### config.mk
export PLATFORM = ihp-sg13g2
export DESIGN_NAME = opcode_fetch
export DESIGN_NICKNAME = d
export VERILOG_FILES = /design/src/rtl/sm83_pkg.sv /design/src/rtl/mcycle_counter.sv /design/src/rtl/opcode_fetch.sv
export SDC_FILE = /design/constraint.sdc
export NUM_CORES = 1
export LEC_CHECK = 0
export ABC_AREA = 1
export BUFFER_PORTS_ARGS = -buffer_cell sg13g2_buf_2
export CORE_AREA = 17 17 80 83
export DETAILED_ROUTE_END_ITERATION = 8
export DIE_AREA = 0 0 97 100
export PLACE_DENSITY_LB_ADDON = 0.05
export SYNTH_ARGS = -nofsm -noshare
export SYNTH_HDL_FRONTEND = slang
export SYNTH_SLANG_ARGS = --single-unit
### constraint.sdc
create_clock -name CLK -period 1.85 [get_ports CLK]
set_clock_uncertainty 0.15 [all_clocks]
set_input_delay 0.185 -clock CLK [delete_from_list [all_inputs] [get_ports CLK]]
set_output_delay 0.185 -clock CLK [all_outputs]
set_load 0.005 [all_outputs]
### src/rtl/sm83_pkg.sv
// Shared SM83 core definitions: opcode constants, interrupt-dispatch length
// and the fetch-stage state encoding.
package sm83_pkg;

    localparam logic [7:0] OP_NOP = 8'h00;
    localparam logic [7:0] OP_CB  = 8'hCB;

    localparam int INT_MCYCLES_DEFAULT = 5;

    typedef enum logic [1:0] {
        RUN    = 2'd0,
        PREFIX = 2'd1,
        INTSEQ = 2'd2
    } fetch_state_t;

endpackage

### src/rtl/mcycle_counter.sv
// 3-bit saturating up-counter; clr takes priority over inc.
module mcycle_counter (
    input  logic       clk,
    input  logic       rst_n,
    input  logic       clr,
    input  logic       inc,
    output logic [2:0] count
);

    always_ff @(posedge clk or negedge rst_n) begin
        if (!rst_n) begin
            count <= 3'd0;
        end else if (clr) begin
            count <= 3'd0;
        end else if (inc && count != 3'd7) begin
            count <= count + 3'd1;
        end
    end

endmodule

### src/rtl/opcode_fetch.sv
// Instruction register and fetch control: latches opcodes at FetchEnd, tracks the
// CB prefix, substitutes the interrupt-dispatch pseudo-op and counts M-cycles.
module opcode_fetch
    import sm83_pkg::*;
#(
    parameter int INT_MCYCLES = INT_MCYCLES_DEFAULT
) (
    input  logic         CLK,
    input  logic         nRESET,
    input  logic [7:0]   DataBus,
    input  logic         FetchEnd,
    input  logic         NextM,
    input  logic         IntReq,
    output logic [7:0]   IR,
    output logic         CB,
    output logic         IntAck,
    output logic         IR_Valid,
    output logic [2:0]   MCycle,
    output fetch_state_t dbg_state
);

    fetch_state_t state_q, state_d;
    logic [7:0]   ir_d;
    logic         cb_d;
    logic         ack_d;
    logic [2:0]   int_cnt;

    assign dbg_state = state_q;

    // An early FetchEnd in INTSEQ is handled exactly like a RUN fetch, so only
    // PREFIX needs its own branch.
    always_comb begin
        state_d = state_q;
        ir_d    = IR;
        cb_d    = CB;
        ack_d   = IntAck;
        if (FetchEnd) begin
            if (state_q == PREFIX) begin
                ir_d    = DataBus;
                cb_d    = 1'b1;
                ack_d   = 1'b0;
                state_d = RUN;
            end else if (IntReq) begin
                ir_d    = OP_NOP;
                cb_d    = 1'b0;
                ack_d   = 1'b1;
                state_d = INTSEQ;
            end else begin
                ir_d    = DataBus;
                cb_d    = 1'b0;
                ack_d   = 1'b0;
                state_d = (DataBus == OP_CB) ? PREFIX : RUN;
            end
        end
    end

    always_ff @(posedge CLK or negedge nRESET) begin
        if (!nRESET) begin
            state_q  <= RUN;
            IR       <= OP_NOP;
            CB       <= 1'b0;
            IntAck   <= 1'b0;
            IR_Valid <= 1'b0;
        end else begin
            state_q <= state_d;
            IR      <= ir_d;
            CB      <= cb_d;
            IntAck  <= ack_d;
            if (FetchEnd) begin
                IR_Valid <= 1'b1;
            end
        end
    end

    mcycle_counter u_mcycle (
        .clk   (CLK),
        .rst_n (nRESET),
        .clr   (FetchEnd),
        .inc   (NextM),
        .count (MCycle)
    );

    // Every FetchEnd clears the dispatch count, which also zeroes it on INTSEQ entry.
    mcycle_counter u_int_cnt (
        .clk   (CLK),
        .rst_n (nRESET),
        .clr   (FetchEnd),
        .inc   (NextM && state_q == INTSEQ),
        .count (int_cnt)
    );

    a_no_early_fetch_in_intseq : assert property (
        @(posedge CLK) disable iff (!nRESET)
        !(FetchEnd && state_q == INTSEQ && int_cnt != 3'(INT_MCYCLES - 1))
    );

endmodule

### ihp-sg13g2_excerpts/config.mk
# From ihp-sg13g2/config.mk (excerpt)
# A value set with ?= is a default, which the design's own settings replace.
export DONT_USE_CELLS += \
sg13g2_lgcp_1 \
sg13g2_sighold \
sg13g2_slgcp_1 \
sg13g2_dfrbp_2
export MIN_ROUTING_LAYER    ?= Metal2
export MAX_ROUTING_LAYER    ?= Metal5
### ihp-sg13g2_excerpts/tech.lef
# From ihp-sg13g2/lef/sg13g2_tech.lef (excerpt)
LAYER Metal2
  TYPE ROUTING ;
  DIRECTION VERTICAL ;
  PITCH 0.48 ;
  WIDTH 0.20 ;
END Metal2
LAYER Metal3
  TYPE ROUTING ;
  DIRECTION HORIZONTAL ;
  PITCH 0.42 ;
  WIDTH 0.20 ;
END Metal3
LAYER Metal4
  TYPE ROUTING ;
  DIRECTION VERTICAL ;
  PITCH 0.48 ;
  WIDTH 0.20 ;
END Metal4
LAYER Metal5
  TYPE ROUTING ;
  DIRECTION HORIZONTAL ;
  PITCH 0.42 ;
  WIDTH 0.20 ;
END Metal5
# From ihp-sg13g2/lef/sg13g2_stdcell.lef (excerpt)
SITE CoreSite
  CLASS CORE ;
  SIZE 0.48 BY 3.78 ;
END CoreSite
### ihp-sg13g2_excerpts/setRC.tcl
# From ihp-sg13g2/setRC.tcl (excerpt)
# Resistance in kohm and capacitance in pF, per um of wire. Final timing uses extracted values instead.
set_layer_rc -layer Metal2 -resistance 2.53519E-03 -capacitance 1.69121E-04
set_layer_rc -layer Metal3 -resistance 1.54329E-03 -capacitance 1.82832E-04
set_layer_rc -layer Metal4 -resistance 6.31424E-04 -capacitance 1.66454E-04
set_layer_rc -layer Metal5 -resistance 6.84051E-04 -capacitance 8.57431E-05
set_wire_rc -signal -resistance 2.07259E-03 -capacitance 1.73072E-04
set_wire_rc -clock -resistance 2.48603E-03 -capacitance 1.44812E-04
### ihp-sg13g2_excerpts/cells.lib
/* An excerpt, not the whole library; the values are those that the flow read. Cells: for some kinds
   of gate, the type with the most instances after synthesis of the first run. It also covers part
   of the worst setup path after layout of the first run. Delay tables are given for some arcs of
   that path. Other cells, attributes and tables are omitted. */
/* ihp-sg13g2/lib/sg13g2_stdcell_typ_1p20V_25C.lib */
library (sg13g2_stdcell_typ_1p20V_25C) {
  delay_model : table_lookup;
  capacitive_load_unit (1,pf);
  leakage_power_unit : "1pW";
  time_unit : "1ns";
  voltage_unit : "1V";
  input_threshold_pct_fall : 50;
  input_threshold_pct_rise : 50;
  nom_temperature : 25;
  nom_voltage : 1.2;
  output_threshold_pct_fall : 50;
  output_threshold_pct_rise : 50;
  slew_lower_threshold_pct_fall : 20;
  slew_lower_threshold_pct_rise : 20;
  slew_upper_threshold_pct_fall : 80;
  slew_upper_threshold_pct_rise : 80;
  operating_conditions (sg13g2_stdcell_typ_1p20V_25C) {
    process : 1;
    temperature : 25;
    voltage : 1.2;
  }
  lu_table_template (TIMING_DELAY_7x7ds1) {
    variable_1 : input_net_transition;
    variable_2 : total_output_net_capacitance;
  }
  cell (sg13g2_dfrbpq_1) {
    area : 48.9888;
    cell_leakage_power : 510.516;
    pin (Q) {
      direction : "output";
      function : "IQ";
    }
    pin (CLK) {
      direction : "input";
      capacitance : 0.00276968;
    }
    pin (D) {
      direction : "input";
      capacitance : 0.00141962;
    }
    pin (RESET_B) {
      direction : "input";
      capacitance : 0.00508666;
    }
    ff (IQ,IQN) {
      clear : "RESET_B'";
      clocked_on : "CLK";
      next_state : "D";
    }
  }
  cell (sg13g2_dlygate4sd3_1) {
    area : 16.3296;
    pin (X) {
      direction : "output";
      function : "A";
      timing () {
        related_pin : "A";
        timing_sense : positive_unate;
        timing_type : combinational;
        cell_fall (TIMING_DELAY_7x7ds1) {
          index_1 ("0.0186, 0.0966, 0.174, 0.3294, 0.6408, 1.263, 2.5074");
          index_2 ("0.001, 0.0234, 0.039, 0.0648, 0.108, 0.18, 0.3");
          values ( \
            "0.35893, 0.437052, 0.476526, 0.536837, 0.634141, 0.794506, 1.061", \
            "0.402075, 0.480173, 0.51913, 0.579847, 0.677245, 0.837373, 1.10383", \
            "0.438218, 0.516379, 0.555918, 0.616099, 0.71346, 0.873871, 1.14025", \
            "0.499116, 0.577275, 0.61644, 0.677031, 0.774362, 0.93469, 1.20117", \
            "0.593103, 0.671387, 0.710501, 0.770994, 0.868489, 1.02876, 1.29527", \
            "0.727564, 0.805561, 0.84478, 0.905353, 1.00285, 1.16316, 1.42966", \
            "0.90967, 0.988401, 1.02775, 1.08858, 1.18601, 1.34632, 1.61288" \
          );
        }
      }
    }
    pin (A) {
      direction : "input";
      capacitance : 0.00150175;
    }
  }
  cell (sg13g2_inv_1) {
    area : 5.4432;
    cell_leakage_power : 63.0032;
    pin (Y) {
      direction : "output";
      function : "!(A)";
      timing () {
        related_pin : "A";
        timing_sense : negative_unate;
        timing_type : combinational;
        cell_rise (TIMING_DELAY_7x7ds1) {
          index_1 ("0.0186, 0.0966, 0.174, 0.3294, 0.6408, 1.263, 2.5074");
          index_2 ("0.001, 0.0234, 0.039, 0.0648, 0.108, 0.18, 0.3");
          values ( \
            "0.0205647, 0.0848969, 0.128137, 0.199515, 0.318905, 0.518173, 0.849492", \
            "0.0398334, 0.127379, 0.172342, 0.243951, 0.363448, 0.563548, 0.894211", \
            "0.0494593, 0.16103, 0.211237, 0.285953, 0.405855, 0.604919, 0.93662", \
            "0.06145, 0.213087, 0.276414, 0.363301, 0.491278, 0.693125, 1.02497", \
            "0.0755205, 0.288689, 0.374069, 0.487653, 0.64212, 0.86334, 1.20383", \
            "0.0904964, 0.386189, 0.508826, 0.663145, 0.869187, 1.1435, 1.52963", \
            "0.103076, 0.507299, 0.680755, 0.904929, 1.19043, 1.56201, 2.05537" \
          );
        }
      }
    }
    pin (A) {
      direction : "input";
      capacitance : 0.00286745;
    }
  }
  cell (sg13g2_nand2_1) {
    area : 7.2576;
    cell_leakage_power : 81.2456;
    pin (Y) {
      direction : "output";
      function : "!(A*B)";
      timing () {
        related_pin : "A";
        timing_sense : negative_unate;
        timing_type : combinational;
        cell_fall (TIMING_DELAY_7x7ds1) {
          index_1 ("0.0186, 0.0966, 0.174, 0.3294, 0.6408, 1.263, 2.5074");
          index_2 ("0.001, 0.0234, 0.039, 0.0648, 0.108, 0.18, 0.3");
          values ( \
            "0.0301493, 0.124142, 0.187883, 0.29313, 0.469409, 0.762919, 1.25192", \
            "0.0529312, 0.165599, 0.230177, 0.335584, 0.511926, 0.805905, 1.2946", \
            "0.0657727, 0.201198, 0.27019, 0.377409, 0.55381, 0.84744, 1.33675", \
            "0.083334, 0.257155, 0.338092, 0.455491, 0.636576, 0.930417, 1.41947", \
            "0.108238, 0.339725, 0.442995, 0.58445, 0.789091, 1.09727, 1.58804", \
            "0.142924, 0.458353, 0.594399, 0.778627, 1.03151, 1.38982, 1.91688", \
            "0.191579, 0.617376, 0.80621, 1.05328, 1.38733, 1.84044, 2.47157" \
          );
        }
      }
    }
    pin (A) {
      direction : "input";
      capacitance : 0.00288593;
    }
    pin (B) {
      direction : "input";
      capacitance : 0.00297812;
    }
  }
  cell (sg13g2_nor2_1) {
    area : 7.2576;
    cell_leakage_power : 82.9235;
    pin (Y) {
      direction : "output";
      function : "!(A+B)";
    }
    pin (A) {
      direction : "input";
      capacitance : 0.00304068;
    }
    pin (B) {
      direction : "input";
      capacitance : 0.00291906;
    }
  }
  cell (sg13g2_o21ai_1) {
    area : 9.072;
    cell_leakage_power : 126.64;
    pin (Y) {
      direction : "output";
      function : "!((A1+A2)*B1)";
    }
    pin (A1) {
      direction : "input";
      capacitance : 0.00337155;
    }
    pin (A2) {
      direction : "input";
      capacitance : 0.0033406;
    }
    pin (B1) {
      direction : "input";
      capacitance : 0.00320963;
    }
  }
}
== The excerpt's cells in the synthesized netlist of the first run ==
{| class="wikitable"
|+ Cells by type
! cell !! count !! area (um^2)
|-
| nand2_1 || 23 || 166.9
|-
| dfrbpq_1 || 15 || 734.8
|-
| o21ai_1 || 10 || 90.7
|-
| inv_1 || 7 || 38.1
|-
| nor2_1 || 6 || 43.5
|-
| types not in the excerpt (10) || 13 || 141.5
|-
| all cells || 74 || 1215.6
|}

== Slew, load and delay along the final worst setup path of the first run ==
With extracted wires. A load is pins plus wire; the timer also models wire resistance, so a delay can differ from the table's value at that load.

* Kind: input port to flip-flop
* Arrival at the input port: 0.1850 ns

{| class="wikitable"
|+ Arcs
! cell !! timing arc !! transitions !! wire delay to the input (ns) !! input slew (ns) !! load (pF) !! arc delay (ns) !! output arrival (ns)
|-
| dlygate4sd3_1 || A -> X || fall -> fall || 0.0000 || 0.0000 || 0.0055 || 0.3644 || 0.5494
|-
| buf_2 || A -> X || fall -> fall || 0.0001 || 0.0438 || 0.0265 || 0.1071 || 0.6566
|-
| inv_1 || A -> Y || fall -> rise || 0.0001 || 0.0526 || 0.0274 || 0.1146 || 0.7712
|-
| buf_1 || A -> X || rise -> rise || 0.0002 || 0.1182 || 0.0346 || 0.1862 || 0.9575
|-
| nand2_1 || A -> Y || rise -> fall || 0.0003 || 0.1466 || 0.0041 || 0.0786 || 1.0365
|-
| o21ai_1 || B1 -> Y || fall -> rise || 0.0000 || 0.0565 || 0.0031 || 0.0459 || 1.0824
|}

* Arrival: 1.0825 ns
* Required time: 1.7464 ns
* Setup slack: 0.6640 ns

==> results.md, run 1 <==
- Power density over the cells: 416.5 nW/um2
- Top-area cell type share of the netlist area: 0.6045
- Final ANT Viol Nets: 0
- Via count: 547
- IO Count: 29
- Top_reg_cell synth: dfrbpq_1
- Top cell type by total area after synthesis: dfrbpq_1
- Count leader, synth: nand2_1
- Min Tclk post-route: 1.186 ns
- Yosys warnings: 1
- DP Area: 1473 um2
- Most frequent cells after synthesis: nand2_1 (23), dfrbpq_1 (15), o21ai_1 (10)
- Post-DP HPWL: 1935 um
- CTS tree: done
- RD Place Congestion: 0.4910
- Critical-path maximum fanout: 7
- Die Ht: 100 um
- Area growth syn-to-layout: 26.72%
- Post-synth net total: 87
- TNS Setup: 0 ns
- Hold Fails Final Rpt: 0
- Critical Path Sink Type: register
- Vias in the first global route: 624
- Metal4 wire length: 3 um
- Global-route wire length before repair: 3981 um
- Synthesized flop and latch total: 15
- Pins over their fanout limit: 0
- Metal2 wire length: 1369 um
- Worst rel slew slack: 0.9136
- Mean post-synth cell area: 16.43 um2
- RSZ-0062 raised after global routing: no
- Worst EP required: 1.75 ns
- Period utilisation layout: 0.6411
- Synth top area cells: dfrbpq_1 (60%), nand2_1 (14%), o21ai_1 (7.5%), nor2_1 (3.6%), inv_1 (3.1%)
- Max Root-Sink Buffers: 2
- Netlist cell types: 15
- Pre-antenna DRT Iters: 4
- Antenna violations before repair: 0
- Worst slew pin tran: 0.2167 ns
- Die Wd: 97 um
- Crit path DAT: 1.08 ns
- Hold buffer count at cts: 0
- ANT cells: 0
- Min Hold Slack: 0.03204 ns
- Initial Utilization: 0.3221
- Share of layout cells above drive strength 1: 0.3364
- NumNets Final: 124
- Total track usage: 0.04134
- Max-slew violation count: 0
- Core Box Area: 3774 um2
- Routed wire length: 2430 um
- Final setup vio count: 0
- Post-Syn Area: 1216 um2
- Post-synthesis sequential area ratio: 0.6045
- Metal3 wire length: 1056 um
- H-tree depth: 2
- Register-to-register setup slack: 0.93 ns
- # rows: 16
- Full die area: 9700 um2
- Port bufs: 28
- HP Class: in2reg
- Sink Count: 15
- Max-cap viol count: 0
- Outcome: finished clean
- Drc violations: 0
- Clk pin slew, worst setup/hold paths: 0.05 ns
- Worst VDD drop: 3.234 mV
- Post-layout instance area: 1540 um2
- # resized after CTS: 0
- Clock Latency Late Sink: 0.18 ns
- Largest net degree at the start of global routing: 9
- Post-CTS setup buffers: 0
- Well Taps: 0
- Clock root buffer master: buf_2
- Mapped Cells: 74
- Pleak: 143.0 nW
- Inserted Clock Buffers: 5
- CP Class: in2reg
- Max Freq: 843.2 MHz
- Startpoint Class: input port
- Grt total ovfl: 0
- DRT iter0 DRCs: 12
- Drt via density: 4.973
- Wire per inst: 22.09 um
-- worst max-delay path, cell delays in order --
cell	delay (ns)
dlygate4sd3_1	0.36
buf_2	0.11
inv_1	0.11
buf_1	0.19
nand2_1	0.08
o21ai_1	0.05
-- state kept, by name (all words and copies together) (netlist names) --
register / cells
dbg_state: 1
u_mcycle.count: 3
CB: 1
IR: 8
IR_Valid: 1
IntAck: 1
-- where the power goes --
part,switching (mW),total [mW],internal (mW)
Sequential,0.00749,0.462,0.455
Combinational,0.0274,0.0549,0.0275
Clock,0.0692,0.124,0.0549
-- per-stage QoR --
step	power, mW	util	setup slack (ns)	std cells
floorplan	0.4884	-	1.075	74
global placement	0.5236	0.3904	0.8870	103
detailed placement	0.5238	0.3904	0.8566	103
CTS	0.6465	0.4038	0.9101	109
global route	0.6728	0.4082	0.6189	110
finish	0.6415	0.4082	0.6640	110
-- metal layers --
layer | part of all wire | track usage | vias to the layer above
Metal3 | 0.43 | 0.06608 | 2
Metal1 | - | - | 315
Metal5 | 0 | 0 | -
Metal4 | 0.0012 | 0 | 0
Metal2 | 0.56 | 0.1050 | 230
-- worst paths after layout --
check	startpoint	to	cells after the start
worst min-delay path	DataBus[2]	IR[2]	3
min in group asynchronous	nRESET	IR[3]	1
worst min register to register	IR_Valid	IR_Valid	1
max in group asynchronous	nRESET	CB	2
worst max-delay path	FetchEnd	IR[1]	6
worst max register to register	dbg_state[0]	IR[1]	5
-- layout make-up --
type	count	area, um2
inverter	8	48.99
sequential	15	734.8
multi-input combinational	48	406.4
clock inverter	1	5.443
fill	257	2234
timing repair buffer	33	299.4
clock buffer	5	45.36
-- layout by cell type (no fill, tap or decap) --
cell and count:
inv_4 1, nand3_1 1, inv_1 8, buf_1 4
a21oi_1 2, nand2b_1 1, dfrbpq_1 15, o21ai_1 10
nor3_1 1, nand2_1 23, dlygate4sd3_1 1, mux2_1 1
buf_2 33, nor2_2 2, nor2_1 6, mux2_2 1
-- cells by family after synthesis --
logic type,after synthesis,share of synthesized area
AOI/OAI and AO/OA,12,0.08955
buffers and inverters,11,0.06119
DFF,15,0.6045
muxes,2,0.03134
and+or+nand+nor,34,0.2134
Power figures use the tool's default switching activity.
==> run 2: changes to the inputs <==
clock period = 0.97 ns   (was 1.85 ns; I/O delays follow)
==> run 2 against run 1 <==
Final area grew 16%. Non-clock buffer count is 14 higher. Critical path depth is the same. Wire length increased by 11%. Worst setup slack got worse by 0.65 ns. Clock power is 100% higher. Global-route usage grew 0.31 points. Final cell count grew 13%. Total power increased by 99%. Sequential power increased by 90%. Via count grew 12%. Critical path type unchanged. Critical endpoint is now dbg_state[0].
==> results.md, run 2 (synthesis gave the netlist of run 1 again) <==
- Seq pwr share: 0.689 (-0.032)
- Final setup vio count: 0 (unchanged)
- Min-Delay Endpoint: dbg_state[0]
- Clk pin slew, worst setup/hold paths: 0.05 ns (about the same)
- HP Start: IntReq
- Worst R2R Path Depth: 5 (unchanged)
- Min Tclk post-route: 0.9537 ns
- Initial Utilization: 0.3221 (unchanged)
- Share of layout cells above drive strength 1: 0.3226 (-0.01378)
- Commonest non-fill, non-tap cell in the layout: buf_2
- Port bufs: 28 (unchanged)
- Max Root-Sink Buffers: 2 (unchanged)
- RR Startpoint: dbg_state[0]
- Routed wire length: 2687 um (+11%)
- Wire per inst: 21.67 um (-1.9%)
- RD Place Congestion: 0.4719 (-3.9%)
- Max-cap viol count: 0 (unchanged)
- Largest regs: IR: 8 flops, u_mcycle.count: 3 flops
- Sw frac: 0.1713 (+0.009100)
- Top reg by flops: IR
- Via count: 610 (+12%)
- Die Wd: 97 um (unchanged)
- Antenna violations before repair: 0 (unchanged)
- TNS Setup: 0 ns (unchanged)
- Worst EP required: 0.89 ns (-0.86 ns)
- Logic gate share of total power: 0.115 (+0.029)
- CP Class: in2reg
- Clk network pwr share: 0.196 (+0.002)
- DP Worst Slack: 0.06135 ns (-0.7952 ns)
- Clock Latency Late Sink: 0.19 ns (about the same)
- Crit path max-delay family: buffers and inverters
- H-tree depth: 2 (unchanged)
- Critical-path maximum fanout: 4 (-3)
- CTS tree: done
- Crit Reg-Reg Endpoint: IntAck
- Largest net degree at the start of global routing: 9 (unchanged)
- Register-to-register setup slack: 0.13 ns (-0.80 ns)
- Die Ht: 100 um (unchanged)
- Slowest stage delay, CP: 0.40 ns (+0.04 ns)
- Outcome: finished clean
- Final worst slack: 0.01631 ns (-0.6477 ns)
- Pleak: 134.1 nW (-6.2%)
- Net Switching: 0.2186 mW (+110%)
- Well Taps: 0 (unchanged)
- Area growth syn-to-layout: 46.57%
- Worst Hold Depth: 6 (+3)
- Full die area: 9700 um2 (unchanged)
- Pins over their fanout limit: 0 (unchanged)
- Max Freq: 1049 MHz
- Startpoint Class: input port
- Clock root buffer master: buf_2
- Pint: 1.058 mW (+97%)
- Vias in the first global route: 695 (+11%)
- Worst path slowest cell: dlygate4sd3_1
- Hold Fails Final Rpt: 0 (unchanged)
- CP most frequent cell: nand2_1
- NumNets Final: 138 (+11%)
- Period utilisation layout: 0.9832
- Worst slew pin tran: 0.1285 ns (-0.08819 ns)
- Worst VDD drop: 11.36 mV (+250%)
- Drt via density: 4.919 (-1.1%)
- Pre-antenna DRT Iters: 2 (-2)
- DRT iter0 DRCs: 35 (+23)
- # rows: 16 (unchanged)
- Post-DP HPWL: 1977 um (+2.2%)
- Inserted Clock Buffers: 5 (unchanged)
- Commonest cells after routing, fill and taps aside: buf_2 (33), nand2_1 (23), dfrbpq_1 (15), dlygate4sd3_1 (12), o21ai_1 (10)
- Max reg flops: 8 (unchanged)
- # resized after CTS: 0 (unchanged)
- Total track usage: 0.04446 (+0.003120)
- Critical Path, Cell by Cell: buf_2 -> dlygate4sd3_1 -> nand2_1 -> nor2_1 -> nand3_1 -> nand2_1
- Max-slew violation count: 0 (unchanged)
- HP Class: in2reg
- Worst rel slew slack: 0.9488 (+0.03517)
- WP buf/inv: 2 (-2)
- Grt total ovfl: 0 (unchanged)
- ANT cells: 0 (unchanged)
- Critical Path Sink Type: register
- Final ANT Viol Nets: 0 (unchanged)
- Crit path DAT: 0.87 ns (-0.21 ns)
- Global-route wire length before repair: 4226 um (+6.2%)
- Power density over the cells: 716.5 nW/um2 (+72%)
- IO Count: 29 (unchanged)
- Sink Count: 15 (unchanged)
- Core Box Area: 3774 um2 (unchanged)
- Drc violations: 0 (unchanged)
-- run 2: cell types whose count changed in the layout (fill, tap and decap cells not counted), sizes merged --
cell	previous run	this run
buf	37	40
dlygate4sd3	1	12
-- run 2: worst max path at each step --
stage,startpoint,end,slack (ns),cells after the start
2_1_floorplan,dbg_state[0],IntAck,0.19,4
3_3_place_gp,dbg_state[0],IntAck,0.08,5
3_5_place_dp,dbg_state[0],IntAck,0.06,5
4_1_cts,FetchEnd,dbg_state[0],0.04,6
5_1_grt,FetchEnd,dbg_state[0],-0.01,6
6_report,FetchEnd,dbg_state[0],0.02,6
-- run 2: metal layers --
metal   vias up  routed length [um]  global-route usage
Metal5        -                   0                   0
Metal4        0                   9                   0
Metal3        4                1231             0.07368
Metal2      263                1446              0.1092
Metal1      343                   -                   -
-- run 2: repair_timing --
item / 4_1_cts / 5_1_grt
setup buffers: 0 / 1
setup endpoints to repair: 0 / 1
hold buffers: 11 / 1
hold endpoints to repair: 10 / 7
-- run 2: power by group through the flow --
stage | Combinational (mW) | Sequential (mW) | Clock (mW)
floorplan | 0.0398 | 0.892 | 0
global placement | 0.115 | 0.890 | 0
detailed placement | 0.115 | 0.891 | 0
CTS | 0.143 | 0.879 | 0.259
global route | 0.163 | 0.881 | 0.298
finish | 0.146 | 0.880 | 0.251
-- run 2: layout make-up --
type,instances,area (um2)
Clock buffer,5,45.36
Clock inverter,1,5.443
Fill cell,237,1992
Inverter,8,48.99
Multi-Input combinational cell,48,406.4
Sequential cell,15,734.8
Timing Repair Buffer,47,540.7
-- run 2: per-stage QoR --
stage / total power, mW / std cells / util / hold slack [ns] / area [um2]
floorplan: 0.9315 / 74 / - / 0.04401 / 1216
CTS: 1.282 / 122 / 0.4615 / 0.01123 / 1742
global placement: 1.006 / 105 / 0.4005 / 0.1252 / 1511
detailed placement: 1.006 / 105 / 0.4005 / 0.1320 / 1511
global route: 1.342 / 124 / 0.4721 / 0.04864 / 1782
finish: 1.277 / 124 / 0.4721 / 0.04485 / 1782
-- run 2: worst min-delay path, delay by kind of cell --
| family | cells | cell delay [ns] |
|---|---|---|
| AND/OR/NAND/NOR | 4 | 0.16 |
| buffers and inverters | 2 | 0.09 |
==> run 3: changes to the inputs <==
BUFFER_PORTS_ARGS = -buffer_cell sg13g2_buf_4   (was -buffer_cell sg13g2_buf_2)
CTS_CLUSTER_DIAMETER = 120   (was not set)
PLACE_DENSITY_LB_ADDON = not set   (was 0.05)
==> run 3 against run 2 <==
Clock power decreased by 2%. Sequential power increased by 0.5%. Total power increased by 0.79%. Die area unchanged. Non-clock buffer count decreased by 5. The run now ends with negative hold slack unresolved. Critical endpoint is now IR[2]. Worst setup slack improved by 0.041 ns. Hold slack got worse by 0.088 ns. Final cell count decreased by 4.0%.
==> results.md, run 3 (synthesis gave the netlist of run 1 again) <==
- Max Freq: 1096 MHz (+4.5%)
- Post-CTS setup buffers: 0 (unchanged)
- CP Class: reg2reg
- Failing checks: negative hold slack
- Hold buffer count at cts: 11 (unchanged)
- Outcome: complete, but fails checks
- RR Startpoint: IntAck
- Worst VDD drop: 12.43 mV (+9.4%)
- Max-slew violation count: 0 (unchanged)
- RD Place Congestion: 0.5192 (+10%)
- Pins over their fanout limit: 0 (unchanged)
- Sequential cell area: 734.8 um2 (unchanged)
- Area growth syn-to-layout: 51.64%
- Final setup vio count: 0 (unchanged)
- Routed wire length: 2642 um (-1.7%)
- Wire per inst: 22.20 um (+2.5%)
- DRT iter0 DRCs: 40 (+14%)
- Post-DP HPWL: 2005 um (+1.4%)
- Hold Fails Final Rpt: 4 (+4)
- Crit. Startpoint: IntAck
- Inserted Clock Buffers: 5 (unchanged)
- Min Tclk post-route: 0.9125 ns (-0.04121 ns)
- Pleak: 136.2 nW (+1.6%)
- IO Count: 29 (unchanged)
- Port bufs: 28 (unchanged)
- ANT cells: 0 (unchanged)
- Top reg by flops: IR
- Seq pwr share: 0.687 (-0.002)
- Commonest non-fill, non-tap cell in the layout: buf_4
- Drt via density: 5.160 (+4.9%)
- Sw frac: 0.1668 (-0.004461)
- Placed cells: 103 (-1.9%)
- Global-route wire length before repair: 4233 um (+0.17%)
- Well Taps: 0 (unchanged)
- Sink Count: 15 (unchanged)
- Die Wd: 97 um (unchanged)
- Grt total ovfl: 0 (unchanged)
- CTS tree: done
- Post-layout instance area: 1843 um2 (+3.5%)
- Antenna violations before repair: 0 (unchanged)
- Worst slew pin tran: 0.1482 ns (+0.01966 ns)
- Vias in the first global route: 633 (-8.9%)
- Max-cap viol count: 0 (unchanged)
- Pre-antenna DRT Iters: 4 (+2)
- Clk pin slew, worst setup/hold paths: 0.05 ns (about the same)
- Via count: 614 (+0.66%)
- Core Box Area: 3774 um2 (unchanged)
- Clk network pwr share: 0.190 (-0.006)
- Total power: 1.287 mW (+0.79%)
- TNS Setup: 0 ns (unchanged)
- Net Switching: 0.2146 mW (-1.8%)
- Finished Layout Cells: 119 (-4.0%)
- HP Start: FetchEnd
- Full die area: 9700 um2 (unchanged)
- Commonest cells after routing, fill and taps aside: buf_4 (28), nand2_1 (23), dfrbpq_1 (15), o21ai_1 (10), dlygate4sd3_1 (10)
- Period utilisation layout: 0.9407 (-0.04248)
- NumNets Final: 133 (-3.6%)
- Critical-path maximum fanout: 6 (+2)
- Clock Latency Late Sink: 0.19 ns (about the same)
- Worst rel slew slack: 0.9409 (-0.007842)
- H-tree depth: 2 (unchanged)
- Critical Path Sink Type: register
- Crit path DAT: 0.83 ns (-0.04 ns)
- Clock root buffer master: buf_2
- Min Hold Slack: -0.04275 ns (-0.08761 ns)
- Drc violations: 0 (unchanged)
- Fill cells: 216 (-8.9%)
- Max Root-Sink Buffers: 2 (unchanged)
- Max reg flops: 8 (unchanged)
- RSZ-0062 raised after global routing: no
- HP Class: in2reg
- Initial Utilization: 0.3221 (unchanged)
- Total track usage: 0.04435 (-0.0001114)
- Multi-input logic area: 406.4 um2 (unchanged)
- Largest net degree at the start of global routing: 9 (unchanged)
- DP Area: 1629 um2 (+7.8%)
- Largest regs: IR: 8 flops, u_mcycle.count: 3 flops
- Startpoint Class: register
- Worst EP required: 0.89 ns (about the same)
- Share of layout cells above drive strength 1: 0.3277 (+0.005150)
- # rows: 16 (unchanged)
- Logic gate share of total power: 0.123 (+0.008)
- Pint: 1.072 mW (+1.3%)
- Power density over the cells: 697.9 nW/um2 (-2.6%)
- Final ANT Viol Nets: 0 (unchanged)
- Die Ht: 100 um (unchanged)
run 3: cell count changes in the layout (fill, tap and decap cells not counted):
cell | before | now
buf_1 | 4 | 2
buf_2 | 33 | 7
buf_8 | 2 | 0
dlygate4sd3_1 | 12 | 10
buf_4 | 1 | 28
run 3: worst max-delay path, stage by stage, from the launching register on:
cell and delay [ns]:
dfrbpq_1 0.24, nor2_2 0.08, nor2_2 0.12, buf_1 0.14
o21ai_1 0.07
run 3: what timing repair did:
| action | 4_1_cts | 5_1_grt |
|---|---|---|
| endpoints found under the setup margin | 0 | 1 |
| endpoints found under the hold margin | 16 | 4 |
| gates resized for setup | 0 | 0 |
run 3: routing by layer:
layer	part of all wire	vias to the layer above	track usage	routed length, um
Metal1	-	336	-	-
Metal2	0.53	270	0.1183	1402
Metal3	0.46	8	0.06684	1223
Metal4	0.0057	0	0	15
Metal5	0	-	0	0
run 3: per-stage QoR:
| stage | util | hold slack [ns] | worst slack, ns |
|---|---|---|---|
| 3_5_place_dp | 0.4317 | 0.1293 | 0.09460 |
| 2_1_floorplan | - | 0.04401 | 0.1948 |
| 4_1_cts | 0.4928 | 0.02980 | 0.007590 |
| 6_report | 0.4885 | -0.04275 | 0.05752 |
| 3_3_place_gp | 0.4317 | 0.1254 | 0.1283 |
| 5_1_grt | 0.4885 | -0.04520 | 0.005503 |
run 3: power groups by stage:
stage | Sequential, mW | Clock, mW | Combinational [mW]
6_report | 0.884 | 0.245 | 0.158
2_1_floorplan | 0.892 | 0 | 0.0398
3_3_place_gp | 0.893 | 0 | 0.133
3_5_place_dp | 0.894 | 0 | 0.134
5_1_grt | 0.885 | 0.283 | 0.174
4_1_cts | 0.883 | 0.252 | 0.162
run 3: path summary, 6_finish.rpt:
kind	endpoint	slack, ns	depth (start not counted)
hold reg to reg	IR_Valid	0.14	1
max in group asynchronous	IR_Valid	0.13	3
min in group asynchronous	IntAck	0.34	2
setup / recovery	IR[2]	0.06	4
hold / removal	IR[3]	-0.04	3
setup reg to reg	IR[2]	0.06	4
run 3: cell type report:
type                            count  area share
Clock buffer                        5     0.02461
Clock inverter                      1    0.002953
Sequential cell                    15      0.3986
Inverter                            8     0.02657
Multi-Input combinational cell     48      0.2205
Timing Repair Buffer               42      0.3268
